### src/rtl/regdump_uart_tx.sv
`timescale 1ns/1ps
// regdump_uart_tx: walks x0..NUM_REGS-1 through a shared combinational read port
// and streams a header plus every register value over a UART 8N1 transmit line.
// Build macro REGDUMP_ASCII_HEX_EN: send each word as 8 uppercase hex chars plus
// newline (header "R\n") instead of 4 raw bytes (header 0xA5).
module regdump_uart_tx #(
  parameter int unsigned CLKS_PER_BIT = 104,
  parameter int unsigned NUM_REGS     = 32
) (
  input  logic        clk,
  input  logic        rst,
  input  logic        dump_req,
  output logic [4:0]  rd_addr,
  input  logic [31:0] rd_data,
  output logic        tx,
  output logic        busy,
  output logic        done
);

  localparam int unsigned CW = $clog2(CLKS_PER_BIT);
`ifdef REGDUMP_ASCII_HEX_EN
  localparam int unsigned HDR_BYTES  = 2;
  localparam int unsigned WORD_BYTES = 9;
  localparam logic [7:0]  HDR_FIRST  = 8'h52;
  localparam logic [7:0]  HDR_NEXT   = 8'h0A;
`else
  localparam int unsigned HDR_BYTES  = 1;
  localparam int unsigned WORD_BYTES = 4;
  localparam logic [7:0]  HDR_FIRST  = 8'hA5;
  localparam logic [7:0]  HDR_NEXT   = 8'hA5;
`endif
  localparam logic [CW-1:0] BIT_LAST  = CW'(CLKS_PER_BIT - 1);
  localparam logic [4:0]    IDX_LAST  = 5'(NUM_REGS - 1);
  localparam logic [3:0]    STOP_BIT  = 4'd9;
  localparam logic [3:0]    HDR_LAST  = 4'(HDR_BYTES - 1);
  localparam logic [3:0]    WORD_LAST = 4'(WORD_BYTES - 1);

  typedef enum logic [2:0] {
    S_IDLE, S_HDR, S_FETCH, S_LOAD, S_SEND, S_FIN
  } state_t;

`ifdef REGDUMP_ASCII_HEX_EN
  // Uppercase ASCII hex digit for one nibble.
  function automatic logic [7:0] hex_char(input logic [3:0] nib);
    return (nib < 4'd10) ? (8'h30 + 8'(nib)) : (8'h37 + 8'(nib));
  endfunction

  // k-th character of a word's line: 8 hex digits MSB first, then newline.
  function automatic logic [7:0] word_byte(input logic [31:0] w, input logic [3:0] k);
    logic [7:0] b;
    case (k)
      4'd0:    b = hex_char(w[31:28]);
      4'd1:    b = hex_char(w[27:24]);
      4'd2:    b = hex_char(w[23:20]);
      4'd3:    b = hex_char(w[19:16]);
      4'd4:    b = hex_char(w[15:12]);
      4'd5:    b = hex_char(w[11:8]);
      4'd6:    b = hex_char(w[7:4]);
      4'd7:    b = hex_char(w[3:0]);
      default: b = 8'h0A;
    endcase
    return b;
  endfunction
`else
  // k-th raw byte of a word, MSB byte first.
  function automatic logic [7:0] word_byte(input logic [31:0] w, input logic [3:0] k);
    logic [7:0] b;
    case (k)
      4'd0:    b = w[31:24];
      4'd1:    b = w[23:16];
      4'd2:    b = w[15:8];
      default: b = w[7:0];
    endcase
    return b;
  endfunction
`endif

  state_t        state, state_nxt;
  logic [4:0]    idx, idx_nxt;
  logic [4:0]    rd_addr_nxt;
  logic [31:0]   word, word_nxt;
  logic [8:0]    sh, sh_nxt;
  logic [3:0]    bit_cnt, bit_cnt_nxt;
  logic [CW-1:0] clk_cnt, clk_cnt_nxt;
  logic [3:0]    byte_idx, byte_idx_nxt;
  logic          tx_nxt, busy_nxt, done_nxt;
  logic          frame_end, start_frame;
  logic [7:0]    load_byte;

  // State and datapath registers; reset aborts any frame in flight.
  always_ff @(posedge clk) begin
    if (rst) begin
      state    <= S_IDLE;
      idx      <= '0;
      rd_addr  <= '0;
      word     <= '0;
      sh       <= '1;
      bit_cnt  <= '0;
      clk_cnt  <= '0;
      byte_idx <= '0;
      tx       <= 1'b1;
      busy     <= 1'b0;
      done     <= 1'b0;
    end else begin
      state    <= state_nxt;
      idx      <= idx_nxt;
      rd_addr  <= rd_addr_nxt;
      word     <= word_nxt;
      sh       <= sh_nxt;
      bit_cnt  <= bit_cnt_nxt;
      clk_cnt  <= clk_cnt_nxt;
      byte_idx <= byte_idx_nxt;
      tx       <= tx_nxt;
      busy     <= busy_nxt;
      done     <= done_nxt;
    end
  end

  // Next-state, bit timing and byte sequencing.
  always_comb begin
    state_nxt    = state;
    idx_nxt      = idx;
    rd_addr_nxt  = rd_addr;
    word_nxt     = word;
    sh_nxt       = sh;
    bit_cnt_nxt  = bit_cnt;
    clk_cnt_nxt  = clk_cnt;
    byte_idx_nxt = byte_idx;
    tx_nxt       = tx;
    busy_nxt     = busy;
    done_nxt     = 1'b0;
    frame_end    = 1'b0;
    start_frame  = 1'b0;
    load_byte    = 8'h00;

    if (state == S_HDR || state == S_SEND) begin
      if (clk_cnt == BIT_LAST) begin
        clk_cnt_nxt = '0;
        if (bit_cnt == STOP_BIT) begin
          frame_end = 1'b1;
        end else begin
          tx_nxt      = sh[0];
          sh_nxt      = {1'b1, sh[8:1]};
          bit_cnt_nxt = bit_cnt + 4'd1;
        end
      end else begin
        clk_cnt_nxt = clk_cnt + CW'(1);
      end
    end

    case (state)
      S_IDLE: begin
        if (dump_req) begin
          state_nxt    = S_HDR;
          busy_nxt     = 1'b1;
          idx_nxt      = '0;
          byte_idx_nxt = '0;
          start_frame  = 1'b1;
          load_byte    = HDR_FIRST;
        end
      end
      S_HDR: begin
        if (frame_end) begin
          if (byte_idx == HDR_LAST) begin
            state_nxt = S_FETCH;
          end else begin
            byte_idx_nxt = byte_idx + 4'd1;
            start_frame  = 1'b1;
            load_byte    = HDR_NEXT;
          end
        end
      end
      S_FETCH: begin
        tx_nxt      = 1'b1;
        rd_addr_nxt = idx;
        state_nxt   = S_LOAD;
      end
      S_LOAD: begin
        tx_nxt       = 1'b1;
        word_nxt     = rd_data;
        byte_idx_nxt = '0;
        start_frame  = 1'b1;
        load_byte    = word_byte(rd_data, 4'd0);
        state_nxt    = S_SEND;
      end
      S_SEND: begin
        if (frame_end) begin
          if (byte_idx == WORD_LAST) begin
            if (idx == IDX_LAST) begin
              state_nxt = S_FIN;
            end else begin
              idx_nxt   = idx + 5'd1;
              state_nxt = S_FETCH;
            end
          end else begin
            byte_idx_nxt = byte_idx + 4'd1;
            start_frame  = 1'b1;
            load_byte    = word_byte(word, byte_idx + 4'd1);
          end
        end
      end
      S_FIN: begin
        done_nxt  = 1'b1;
        busy_nxt  = 1'b0;
        state_nxt = S_IDLE;
      end
      default: state_nxt = S_IDLE;
    endcase

    if (start_frame) begin
      tx_nxt      = 1'b0;
      sh_nxt      = {1'b1, load_byte};
      bit_cnt_nxt = '0;
      clk_cnt_nxt = '0;
    end
  end

endmodule

### config.mk
export PLATFORM = ihp-sg13g2
export DESIGN_NAME = regdump_uart_tx
export DESIGN_NICKNAME = d
export VERILOG_FILES = /design/src/rtl/regdump_uart_tx.sv
export SDC_FILE = /design/constraint.sdc
export NUM_CORES = 1
export LEC_CHECK = 0
export BUFFER_PORTS_ARGS = -buffer_cell sg13g2_buf_2
export CAP_MARGIN = 30
export CORE_ASPECT_RATIO = 1.25
export CORE_UTILIZATION = 45
export DETAILED_ROUTE_END_ITERATION = 12
export PLACE_DENSITY = 0.78
export SETUP_SLACK_MARGIN = 0.4
export SYNTH_ARGS = -nofsm -noshare
export SYNTH_HDL_FRONTEND = slang
export SYNTH_SLANG_ARGS = --single-unit
### constraint.sdc
create_clock -name clk -period 1.65 [get_ports clk]
set_clock_uncertainty 0.05 [all_clocks]
set_input_delay 0.165 -clock clk [delete_from_list [all_inputs] [get_ports clk]]
set_output_delay 0.165 -clock clk [all_outputs]
set_load 0.01 [all_outputs]
After elaboration in Yosys (flattened, before gate mapping)

Index checks and enable logic that the tools add are counted.

Flip-flop bits (word level): 71
Input port bits: 35
Output and inout bits: 8
Logic and storage cells: 104

$add $sub $neg: 4
Eq/ne operators: 21
Mux-type cells: 47
Bitwise operators: 1
Reduce and logical (&&, ||, !) cells: 20

Operators by type and width:

| cell                                                | count |
|---|---|
| two-way mux 8 bit                                   | 9 |
| one-hot mux 8 bit (4 select lines)                  | 1 |
| one-hot mux 8 bit (3 select lines)                  | 1 |
| two-way mux 4 bit                                   | 5 |
| two-way mux 5 bit                                   | 4 |
| two-way mux 3 bit                                   | 6 |
| one-hot mux 4 bit (4 select lines)                  | 1 |
| two-way mux 1 bit                                   | 15 |
| one-hot mux 3 bit (5 select lines)                  | 1 |
| != test 2 bit, second input constant                | 7 |
| one-hot mux 5 bit (2 select lines)                  | 1 |
| AND reduction 5 bit                                 | 2 |
| AND reduction 3 bit                                 | 3 |
| adder 4 x 1 -> 4 bit, second input constant         | 2 |
| equality test 4 x 2 -> 1 bit, second input constant | 2 |
| logical NOT 4 bit                                   | 2 |
| nonzero test 2 bit                                  | 4 |
| adder 7 x 1 -> 7 bit, second input constant         | 1 |
| equality test 7 bit, second input constant          | 1 |
| two-way mux 7 bit                                   | 1 |
| equality test 3 x 2 -> 1 bit, second input constant | 2 |
| equality test 3 bit, second input constant          | 2 |
| AND reduction 6 bit                                 | 1 |
| nonzero test 3 bit                                  | 2 |
| 15 further kinds                                    | 17 |

Logic depth before layout (Yosys ltp)

Gate-level depths: netlist of the first run.

Word-level depth: 8
Gate-level depth with buffers: 9

Least setup slack after synthesis of the first run

Ideal clock, no wire load.

Path kind: register -> register
Start: reg state[0]
End: reg sh[5]
Library setup time: 136 ps
Arrival time: 1347 ps
Slack: 117 ps
Cell stages (with the launch flop): 10
Path buffers: 3
Clock period less this slack: 1533 ps
Cell sequence: dfrbpq_1 buf_8 xor2_1 and3_1 buf_8 nand4_1 and2_1 buf_4 a221oi_1 a22oi_1

Cells in the longest elaborated chain, start to end: 7
Elaborated cells on any way between the ends: 17

Ends and longest elaborated chain:

| item                                                                | line     | RTL |
|---|---|---|
| start, declared                                                     | 78       | `state_t state, state_nxt;` |
| start signal, assigned                                              | 105      | `state <= state_nxt;` |
| equality test 3 x 1 -> 1 bit or equality test 3 bit (tied branches) | 136, 151 |  |
| logical OR 1 bit                                                    | 136      | `if (state == S_HDR \|\| state == S_SEND) begin` |
| two-way mux 1 bit                                                   | 136      |  |
| two-way mux 1 bit (on tied branches)                                | 187, 163 |  |
| one-hot mux 1 bit (4 select lines)                                  | 151      | `case (state)` |
| != test 2 bit (no line) or nonzero test 2 bit (tied branches)       | -        |  |
| AND reduction 3 bit (no line)                                       | -        |  |
| end signal, assigned                                                | 109      | `sh <= sh_nxt;` |
| end, declared                                                       | 82       | `logic [8:0] sh, sh_nxt;` |

Several ways; a longest one is shown, not always the timed one.
A chain may end at the register's enable or synchronous reset.

Worst setup path in the final report of the first run

Start: reg bit_cnt[1]
End: reg idx[0]

Cells in the longest elaborated chain, start to end: 6

Ends and longest elaborated chain:

| item                          | line | RTL |
|---|---|---|
| start, declared               | 83   | `logic [3:0] bit_cnt, bit_cnt_nxt;` |
| start signal, assigned        | 110  | `bit_cnt <= bit_cnt_nxt;` |
| equality test 4 bit           | 139  | `if (bit_cnt == STOP_BIT) begin` |
| two-way mux 1 bit             | 139  |  |
| two-way mux 1 bit             | 137  | `if (clk_cnt == BIT_LAST) begin` |
| two-way mux 1 bit             | 136  |  |
| != test 2 bit (no line)       | -    |  |
| AND reduction 5 bit (no line) | -    |  |
| end signal, assigned          | 106  | `idx <= idx_nxt;` |
| end, declared                 | 79   | `logic [4:0] idx, idx_nxt;` |

No other way between the ends.

==> results_dict.tcl, run 1 <==
set metrics [dict create \
    ys_ff_latch 71 \
    syn_inst 428 \
    min_path_cells 3 \
    fp.coreArea_sq_um 14400 \
    drc 0 \
    cp_top_family "simple AND/OR/NAND/NOR gates" \
    place_congestion 0.510 \
    cts-root-buf "buf_4" \
    grt_pass1_vias 3633 \
    syn2layout_area_growth_pct 40.7 \
    io_pins 43 \
    leakagePower_nw 376 \
    finalNonFillerCells 656 \
    outcome "finished, violations left" \
    vias 3787 \
    cts_made_buffers 17 \
    tap_cells 0 \
    hpwl_microns 9990 \
    die_w_microns 144 \
    start_kind "flop" \
    drv_slew 0 \
    cp-end-kind "flop" \
    layout_common_cells "nand2_1, tiehi, buf_2, dfrbpq_1, buf_1" \
    cts_tree "done" \
    grt_usage 0.0829 \
    grt_pass1_wl_microns 23300 \
    initial_utilization 0.466 \
    ant_nets 0 \
    crit_buf_inv 1 \
    fmax_mhz 696 \
    portBuffers 42 \
    r2r_end "idx[0]" \
    layout_setup_ws_ns 0.214 \
    grt_start_max_net_pins 17 \
    hold_end "word[28]" \
    rows 35 \
    yosysSeqAreaShare 0.517 \
    final-hold-violation-count 0 \
    path_class "flop to flop" \
    rr_startpoint "bit_cnt[1]" \
    fin_util 0.657 \
    drive_gt1_frac 0.229 \
    max_cap_violations 0 \
    clkSinkCount 71 \
    rsz0062_at_grt "true" \
    fin_crit_sh 0.871 \
    n_antenna_cell 0 \
    synth_area_sq_um 6720 \
    path_cells "or2_1, nor4_2, buf_2, nand4_1, a21oi_2, mux2_1, nor2_1" \
    drtIter0Drc 309 \
    setup_viol 0 \
    worstPathArrival_ns 1.60 \
    cpMaxStageDelayCell "nor4_2" \
    fin_setup_tns_ns 0 \
    cts.clk_slew.worst_paths_ns 0.03 \
    final_nets 684 \
    min_from "rd_data[28]" \
    dr.pass1.iters 4 \
    worst_pin_slew_ns 0.238 \
    violations "max-fanout violations" \
    yosysUniqueCellTypes 29 \
    min_period_ns 1.44 \
    pre_cts_ws_ns 0.134 \
    fillers 679 \
    slew_headroom 0.905 \
    worstPathRequired_ns 1.81 \
    avgRoutedWirePerCell_microns 23.4 \
    synth-warning-count 1 \
    die_h_microns 172 \
    dp.cells 553 \
    r2r.worst_path.cells 7 \
    whs_ns 0.0566 \
    wl_microns 15300 \
    cts_max_level 4 \
    dieArea_sq_um 24800 \
    antenna_found_initial 0 \
    drv_fanout 1 \
    syn_avg_cell_area_sq_um 15.7 \
    mostFrequentLayoutCell "nand2_1" \
    hold_class "input pin to flop" \
    cts_buffer_depth 2 \
    path_max_fanout 5 \
    rrSetupSlack_ns 0.21 \
    max_stage_delay_ns 0.24 \
    peakVddDrop_uv 7190 \
    overflow 0 \
    avgViaCountPerCell 5.77 \
    clk_latency_ns 0.33 \
    power-per-cell-area_nw_per_um2 493 \
]
synth_stat cells:
master,number,area [sq um]
o21ai_1,17,154
nor2b_1,3,27.2
nand3_1,8,72.6
mux2_1,2,36.3
buf_4,1,14.5
nor2_1,26,189
and3_1,5,63.5
and4_1,1,14.5
nand4_1,6,65.3
tiehi,1,7.26
a221oi_1,10,145
nand3b_1,5,63.5
inv_1,12,65.3
or2_1,3,27.2
xnor2_1,1,14.5
and2_1,9,81.6
buf_8,2,47.2
nor3_1,11,99.8
or3_1,1,12.7
buf_1,24,174
a22oi_1,20,217
nor4_1,3,32.7
a21oi_1,60,544
dfrbpq_1,71,3480
a21o_1,4,50.8
nor4_2,3,65.3
nand2_1,90,653
nand2b_1,21,191
xor2_1,8,116
tightest hold or removal path, delay by kind of cell:
family / cells / cell delay [ns]
AO/OA/AOI/OAI: 1 / 0.09
buffers and inverters: 1 / 0.07
AND/OR/NAND/NOR: 1 / 0.07
repair_timing:
item / CTS / global route
gates resized for setup: 44 / 51
pin swaps: 29 / 24
hold buffers: 29 / 3
endpoints found under the setup margin: 59 / 55
hold endpoints to repair: 31 / 3
setup buffers: 31 / 14
worst max path at each step:
stage	startpoint	end	slack (ns)	depth (start not counted)
6_report	bit_cnt[1]	idx[0]	0.21	7
3_3_place_gp	clk_cnt[4]	sh[5]	0.20	7
2_1_floorplan	state[0]	sh[0]	0.16	8
3_5_place_dp	clk_cnt[4]	sh[5]	0.13	7
5_1_grt	bit_cnt[1]	idx[1]	0.15	8
4_1_cts	state[2]	sh[6]	0.31	9
registers in the layout, summed over array words and instances, names as in the netlist:
| signal | count |
|---|---|
| idx | 5 |
| bit_cnt | 4 |
| tx | 1 |
| sh | 8 |
| done | 1 |
| state | 3 |
| word | 32 |
| clk_cnt | 7 |
| rd_addr | 5 |
| busy | 1 |
| byte_idx | 4 |
where the power goes:
group / total [mW] / switching [mW] / internal, mW
Clock: 1.23 / 0.480 / 0.746
Sequential: 2.59 / 0.0715 / 2.51
Combinational: 0.855 / 0.432 / 0.423
Total: 4.67 / 0.984 / 3.68
layout make-up:
cell class,count,area (sq um),area share
tie cells,71,515,0.0544
clock buffers,17,392,0.0414
clock inverters,9,49.0,0.00518
inverters,12,67.1,0.00709
multi-input cells,317,3140,0.332
flip-flops and latches,71,3500,0.370
repair buffers,159,1800,0.190
kinds of logic after synthesis:
logic type | count (synthesis) | synth area share
compound gates | 111 | 0.165
xor+xnor | 9 | 0.0194
buf+inv | 39 | 0.0448
flops | 71 | 0.517
mux | 2 | 0.00540
other cells | 1 | 0.00108
simple gates | 195 | 0.247
routing by layer:
layer / global-route usage / share of wire / wire, microns / vias up
Metal1: - / - / - / 1917
Metal2: 0.242 / 0.56 / 8560 / 1725
Metal3: 0.108 / 0.38 / 5840 / 145
Metal4: 0.00153 / 0.060 / 914 / 0
Metal5: 0 / 0 / 0 / -
stage by stage:
| step | power (mW) | area (sq um) |
|---|---|---|
| 2_1_floorplan | 3.02 | 7280 |
| 3_3_place_gp | 3.14 | 7700 |
| 3_5_place_dp | 3.16 | 7700 |
| 4_1_cts | 4.55 | 9010 |
| 5_1_grt | 4.84 | 9460 |
| 6_report | 4.67 | 9460 |
(Power assumes the default switching activity.)
==> inputs of run 2 (changes only) <==
CORE_UTILIZATION = 35   (was 45)
PLACE_DENSITY = 0.65   (was 0.78)
==> run 2 against run 1 <==
Compared with the run above:
- the run still ends with max-fanout violations unresolved
- non-clock buffer count shrank 8
- clock power rose by 69%
- global-route usage decreased by 1.6 points
- largest cell class unchanged
- critical path type unchanged
- power is 16% higher
- hold slack got worse by 0.045 ns
- setup slack improved by 0.032 ns
==> results_dict.tcl, run 2 (synthesis results as in run 1) <==
set metrics [dict create \
    worstPathArrival_ns 1.50 \
    drive_gt1_frac 0.221 \
    fin_setup_tns_ns 0 \
    avgViaCountPerCell 5.59 \
    mostFrequentLayoutCell "nand2_1" \
    die_w_microns 159 \
    grt_start_max_net_pins 17 \
    wl_metal4_microns 818 \
    grt_pass1_vias 3657 \
    path_cells "buf_2, nor2_2, nand4_1, nand4_1, buf_1, buf_2, nand3_1, buf_2, nor4_1" \
    path_max_fanout 5 \
    initial_utilization 0.361 \
    tap_cells 0 \
    outcome "finished, violations left" \
    dieArea_sq_um 30200 \
    portBuffers 42 \
    wl_microns 14400 \
    peakVddDrop_uv 27300 \
    slew_headroom 0.859 \
    internal_power_mw 4.34 \
    cts_made_buffers 17 \
    finalPower_mw 5.42 \
    grt_usage 0.0668 \
    worst_pin_slew_ns 0.353 \
    max_stage_delay_ns 0.19 \
    fin_crit_sh 0.851 \
    drtIter0Drc 253 \
    pre_cts_ws_ns 0.167 \
    finalNonFillerCells 648 \
    grt_pass1_wl_microns 23200 \
    violations "max-fanout violations" \
    whs_ns 0.0116 \
    drc 0 \
    hold_class "input pin to flop" \
    hpwl_microns 10200 \
    pwr-share-clk 0.383 \
    fp.coreArea_sq_um 18700 \
    antenna_found_initial 0 \
    rsz0062_at_grt "true" \
    syn2layout_area_growth_pct 41.5 \
    final-hold-violation-count 0 \
    ant_nets 0 \
    cts-root-buf "buf_8" \
    largest_reg_flops 32 \
    dp.cells 554 \
    n_antenna_cell 0 \
    switchingPower_mw 1.08 \
    drv_slew 0 \
    place_congestion 0.515 \
    clkSinkCount 71 \
    power-per-cell-area_nw_per_um2 570 \
    metal2_length_microns 7820 \
    top_register "word" \
    min_period_ns 1.40 \
    p_sw_frac 0.199 \
    overflow 0 \
    worstPathRequired_ns 1.75 \
    avgRoutedWirePerCell_microns 22.2 \
    critPathMostFrequentCell "buf_2" \
    max_cap_violations 0 \
    cts_tree "done" \
    comb_power_share 0.140 \
    dr.pass1.iters 5 \
    leakagePower_nw 633 \
    cts.clk_slew.worst_paths_ns 0.03 \
    fillers 1057 \
    drv_fanout 1 \
    io_pins 43 \
    cpMaxStageDelayCell "dfrbpq_2" \
    cp-end-kind "flop" \
    cts_buffer_depth 2 \
    p_seq_frac 0.477 \
    start_kind "flop" \
    clk_latency_ns 0.30 \
    layout_common_cells "nand2_1, tiehi, buf_2, dfrbpq_1, buf_1" \
    path_class "flop to flop" \
    setup_viol 0 \
    cts_max_level 4 \
    vias 3620 \
    fmax_mhz 712 \
    layout_setup_ws_ns 0.245 \
    die_h_microns 190 \
    reg_top3 "word x32, sh x8, clk_cnt x7" \
    rows 40 \
    ff_latch_area_sq_um 3500 \
    routed-wl-metal3_microns 5750 \
    final_nets 676 \
    multi_input_area_sq_um 3090 \
]
[run 2: cell types whose count changed in the layout (fill, tap and decap cells not counted), moves of 3 or more]
cell	previous run	this run
buf_16	1	16
buf_2	59	62
buf_8	27	5
dlygate4sd3_1	32	24
nor3_1	5	9
nor3_2	6	2
[run 2: critical path, delay by kind of cell (launching register included)]
family                 cells  cell delay (ns)
AND/OR/NAND/NOR            5             0.59
buffers and inverters      4             0.41
flip-flops                 1             0.19
[run 2: worst paths after layout]
| check | slack, ns | cells after the start | from | endpoint |
|---|---|---|---|---|
| max | 0.25 | 9 | state[0] | clk_cnt[5] |
| min | 0.01 | 3 | rd_data[15] | word[15] |
| max reg2reg | 0.25 | 9 | state[0] | clk_cnt[5] |
| min reg2reg | 0.25 | 2 | word[28] | word[28] |
[run 2: per-stage QoR]
| stage | utilization | cell area, sq um |
|---|---|---|
| floorplan | - | 7280 |
| global placement | 0.415 | 7730 |
| detailed placement | 0.415 | 7730 |
| CTS | 0.500 | 9330 |
| global route | 0.510 | 9510 |
| finish | 0.510 | 9510 |
[run 2: power groups by stage]
stage	clock (mW)	sequential, mW	combinational [mW]
after detailed placement	0	2.60	0.568
after global routing	2.19	2.60	0.833
after global placement	0	2.60	0.553
after CTS	2.12	2.58	0.710
final	2.08	2.58	0.760
after floorplan	0	2.57	0.453
[run 2: cell type report]
class	count	share of cell area
clock inverters	9	0.00515
repair buffers	151	0.162
flip-flops and latches	71	0.368
multi-input cells	317	0.325
tie cells	71	0.0542
inverters	12	0.00706
clock buffers	17	0.0788
[run 2: per-layer routing]
layer,global-route usage,share of wire,up-vias
Metal2,0.179,0.54,1572
Metal4,0.00528,0.057,0
Metal5,0,0,-
Metal3,0.0944,0.40,142
Metal1,-,-,1906
[run 2: timing repair]
action	in CTS	in global routing
hold buffers	23	1
setup buffers	34	10
endpoints found under the hold margin	25	1
endpoints found under the setup margin	61	66
gates resized for setup	44	29
pin swaps	26	28
==> inputs of run 3 (changes only) <==
HOLD_SLACK_MARGIN = 0.02   (was unset)
==> run 3 against run 2 <==
Compared with the run above:
- the flow still finishes with violations (max-fanout violations)
- fmax shrank 0.21%
- register-to-register slack is essentially flat
- critical path depth is the same
- highest routed layer is now Metal5
- die area is the same
- count of clock-buffer cells in the layout is the same
- via count grew 0.91%
- power is essentially flat
- clock power is essentially flat
- core utilization grew 0.26 points
- cell area grew 0.51%
- setup slack lost 0.0029 ns
==> results_dict.tcl, run 3 (synthesis results as in run 1) <==
set metrics [dict create \
    fin_crit_sh 0.853 \
    drive_gt1_frac 0.220 \
    switchingPower_mw 1.08 \
    avgRoutedWirePerCell_microns 22.2 \
    crit_buf_inv 4 \
    largest_reg_flops 32 \
    layout_setup_ws_ns 0.242 \
    initial_utilization 0.361 \
    drv_slew 0 \
    cp-end-kind "flop" \
    die_h_microns 190 \
    clk_latency_ns 0.30 \
    clkSinkCount 71 \
    drv_fanout 1 \
    grt_pass1_wl_microns 23300 \
    max_cap_violations 0 \
    cp_top_family "simple AND/OR/NAND/NOR gates" \
    outcome "finished, violations left" \
    grt_pass1_vias 3661 \
    fin_setup_tns_ns 0 \
    mostFrequentLayoutCell "nand2_1" \
    hold_class "input pin to flop" \
    p_seq_frac 0.476 \
    ant_nets 0 \
    pwr-share-clk 0.383 \
    pre_cts_ws_ns 0.167 \
    overflow 0 \
    dieArea_sq_um 30200 \
    wl_microns 14400 \
    grt_usage 0.0671 \
    dr.pass1.iters 5 \
    fmax_mhz 710 \
    path_max_fanout 5 \
    worstPathArrival_ns 1.50 \
    critPathMostFrequentCell "buf_2" \
    place_congestion 0.515 \
    setup_viol 0 \
    io_pins 43 \
    cts_made_buffers 17 \
    n_antenna_cell 0 \
    cts_max_level 4 \
    internal_power_mw 4.34 \
    tap_cells 0 \
    final-hold-violation-count 0 \
    cts-root-buf "buf_8" \
    hpwl_microns 10200 \
    reg_top3 "word x32, sh x8, clk_cnt x7" \
    path_class "flop to flop" \
    grt_start_max_net_pins 17 \
    finalPower_mw 5.43 \
    peakVddDrop_uv 27200 \
    worstPathRequired_ns 1.75 \
    fp.coreArea_sq_um 18700 \
    rows 40 \
    vias 3653 \
    cts.clk_slew.worst_paths_ns 0.03 \
    die_w_microns 159 \
    drc 0 \
    fillers 1052 \
    max_stage_delay_ns 0.19 \
    violations "max-fanout violations" \
    start_kind "flop" \
    drtIter0Drc 226 \
    cts_buffer_depth 2 \
    power-per-cell-area_nw_per_um2 567 \
    p_sw_frac 0.199 \
    antenna_found_initial 0 \
    rsz0062_at_grt "true" \
    leakagePower_nw 631 \
    cts_tree "done" \
    final_nets 679 \
    layout_common_cells "nand2_1, tiehi, buf_2, dfrbpq_1, buf_1" \
    worst_pin_slew_ns 0.366 \
    avgViaCountPerCell 5.61 \
    min_period_ns 1.41 \
    syn2layout_area_growth_pct 42.2 \
    whs_ns 0.0256 \
    path_cells "buf_2, nor2_2, nand4_1, nand4_1, buf_1, buf_2, nand3_1, buf_2, nor4_1" \
    slew_headroom 0.854 \
    portBuffers 42 \
    comb_power_share 0.141 \
    cpMaxStageDelayCell "dfrbpq_2" \
    top_register "word" \
]
## run 3: changes by cell type in the layout (fill, tap and decap cells not counted)
cell / delta
dlygate4sd3_1: +3
## run 3: power by group through the flow
stage | registers [mW] | clock network (mW) | logic, mW
detailed placement | 2.60 | 0 | 0.568
finish | 2.58 | 2.08 | 0.765
global placement | 2.60 | 0 | 0.553
global route | 2.60 | 2.19 | 0.838
CTS | 2.58 | 2.12 | 0.713
floorplan | 2.57 | 0 | 0.453
## run 3: path summary, 6_finish.rpt
| path | startpoint | endpoint | slack, ns | cells after the start |
|---|---|---|---|---|
| max | state[0] | clk_cnt[5] | 0.24 | 9 |
| min | rd_data[29] | word[29] | 0.03 | 3 |
| max reg2reg | state[0] | clk_cnt[5] | 0.24 | 9 |
| min reg2reg | word[28] | word[28] | 0.25 | 2 |
## run 3: what timing repair did
item / 4_1_cts / 5_1_grt
pin swaps: 26 / 28
hold buffers: 25 / 2
endpoints found under the setup margin: 61 / 66
hold endpoints to repair: 27 / 2
setup buffers: 34 / 10
resized for setup: 44 / 29
## run 3: metal layers
layer | vias to the layer above | routed length, microns | track usage
Metal5 | - | 1 | 0
Metal4 | 2 | 806 | 0.00528
Metal3 | 137 | 5770 | 0.0944
Metal2 | 1603 | 7860 | 0.180
Metal1 | 1911 | - | -
## run 3: through the flow
step,instance area [sq um],instances,util
CTS,9360,639,0.502
floorplan,7280,498,-
detailed placement,7730,554,0.415
global route,9560,651,0.513
finish,9560,651,0.513
global placement,7730,554,0.415
## run 3: layout make-up
cell class,count,area [sq um],share of cell area
tie cells,71,515,0.0539
flip-flops and latches,71,3500,0.366
multi-input cells,317,3090,0.323
repair buffers,154,1590,0.166
clock inverters,9,49.0,0.00512
inverters,12,67.1,0.00702
clock buffers,17,749,0.0784
## run 3: worst register-to-register path: stages (launching register included)
cell and delay (ns):
dfrbpq_2 0.19, buf_2 0.11, nor2_2 0.10, nand4_1 0.13, nand4_1 0.10, buf_1 0.08
buf_2 0.08, nand3_1 0.11, buf_2 0.14, nor4_1 0.16
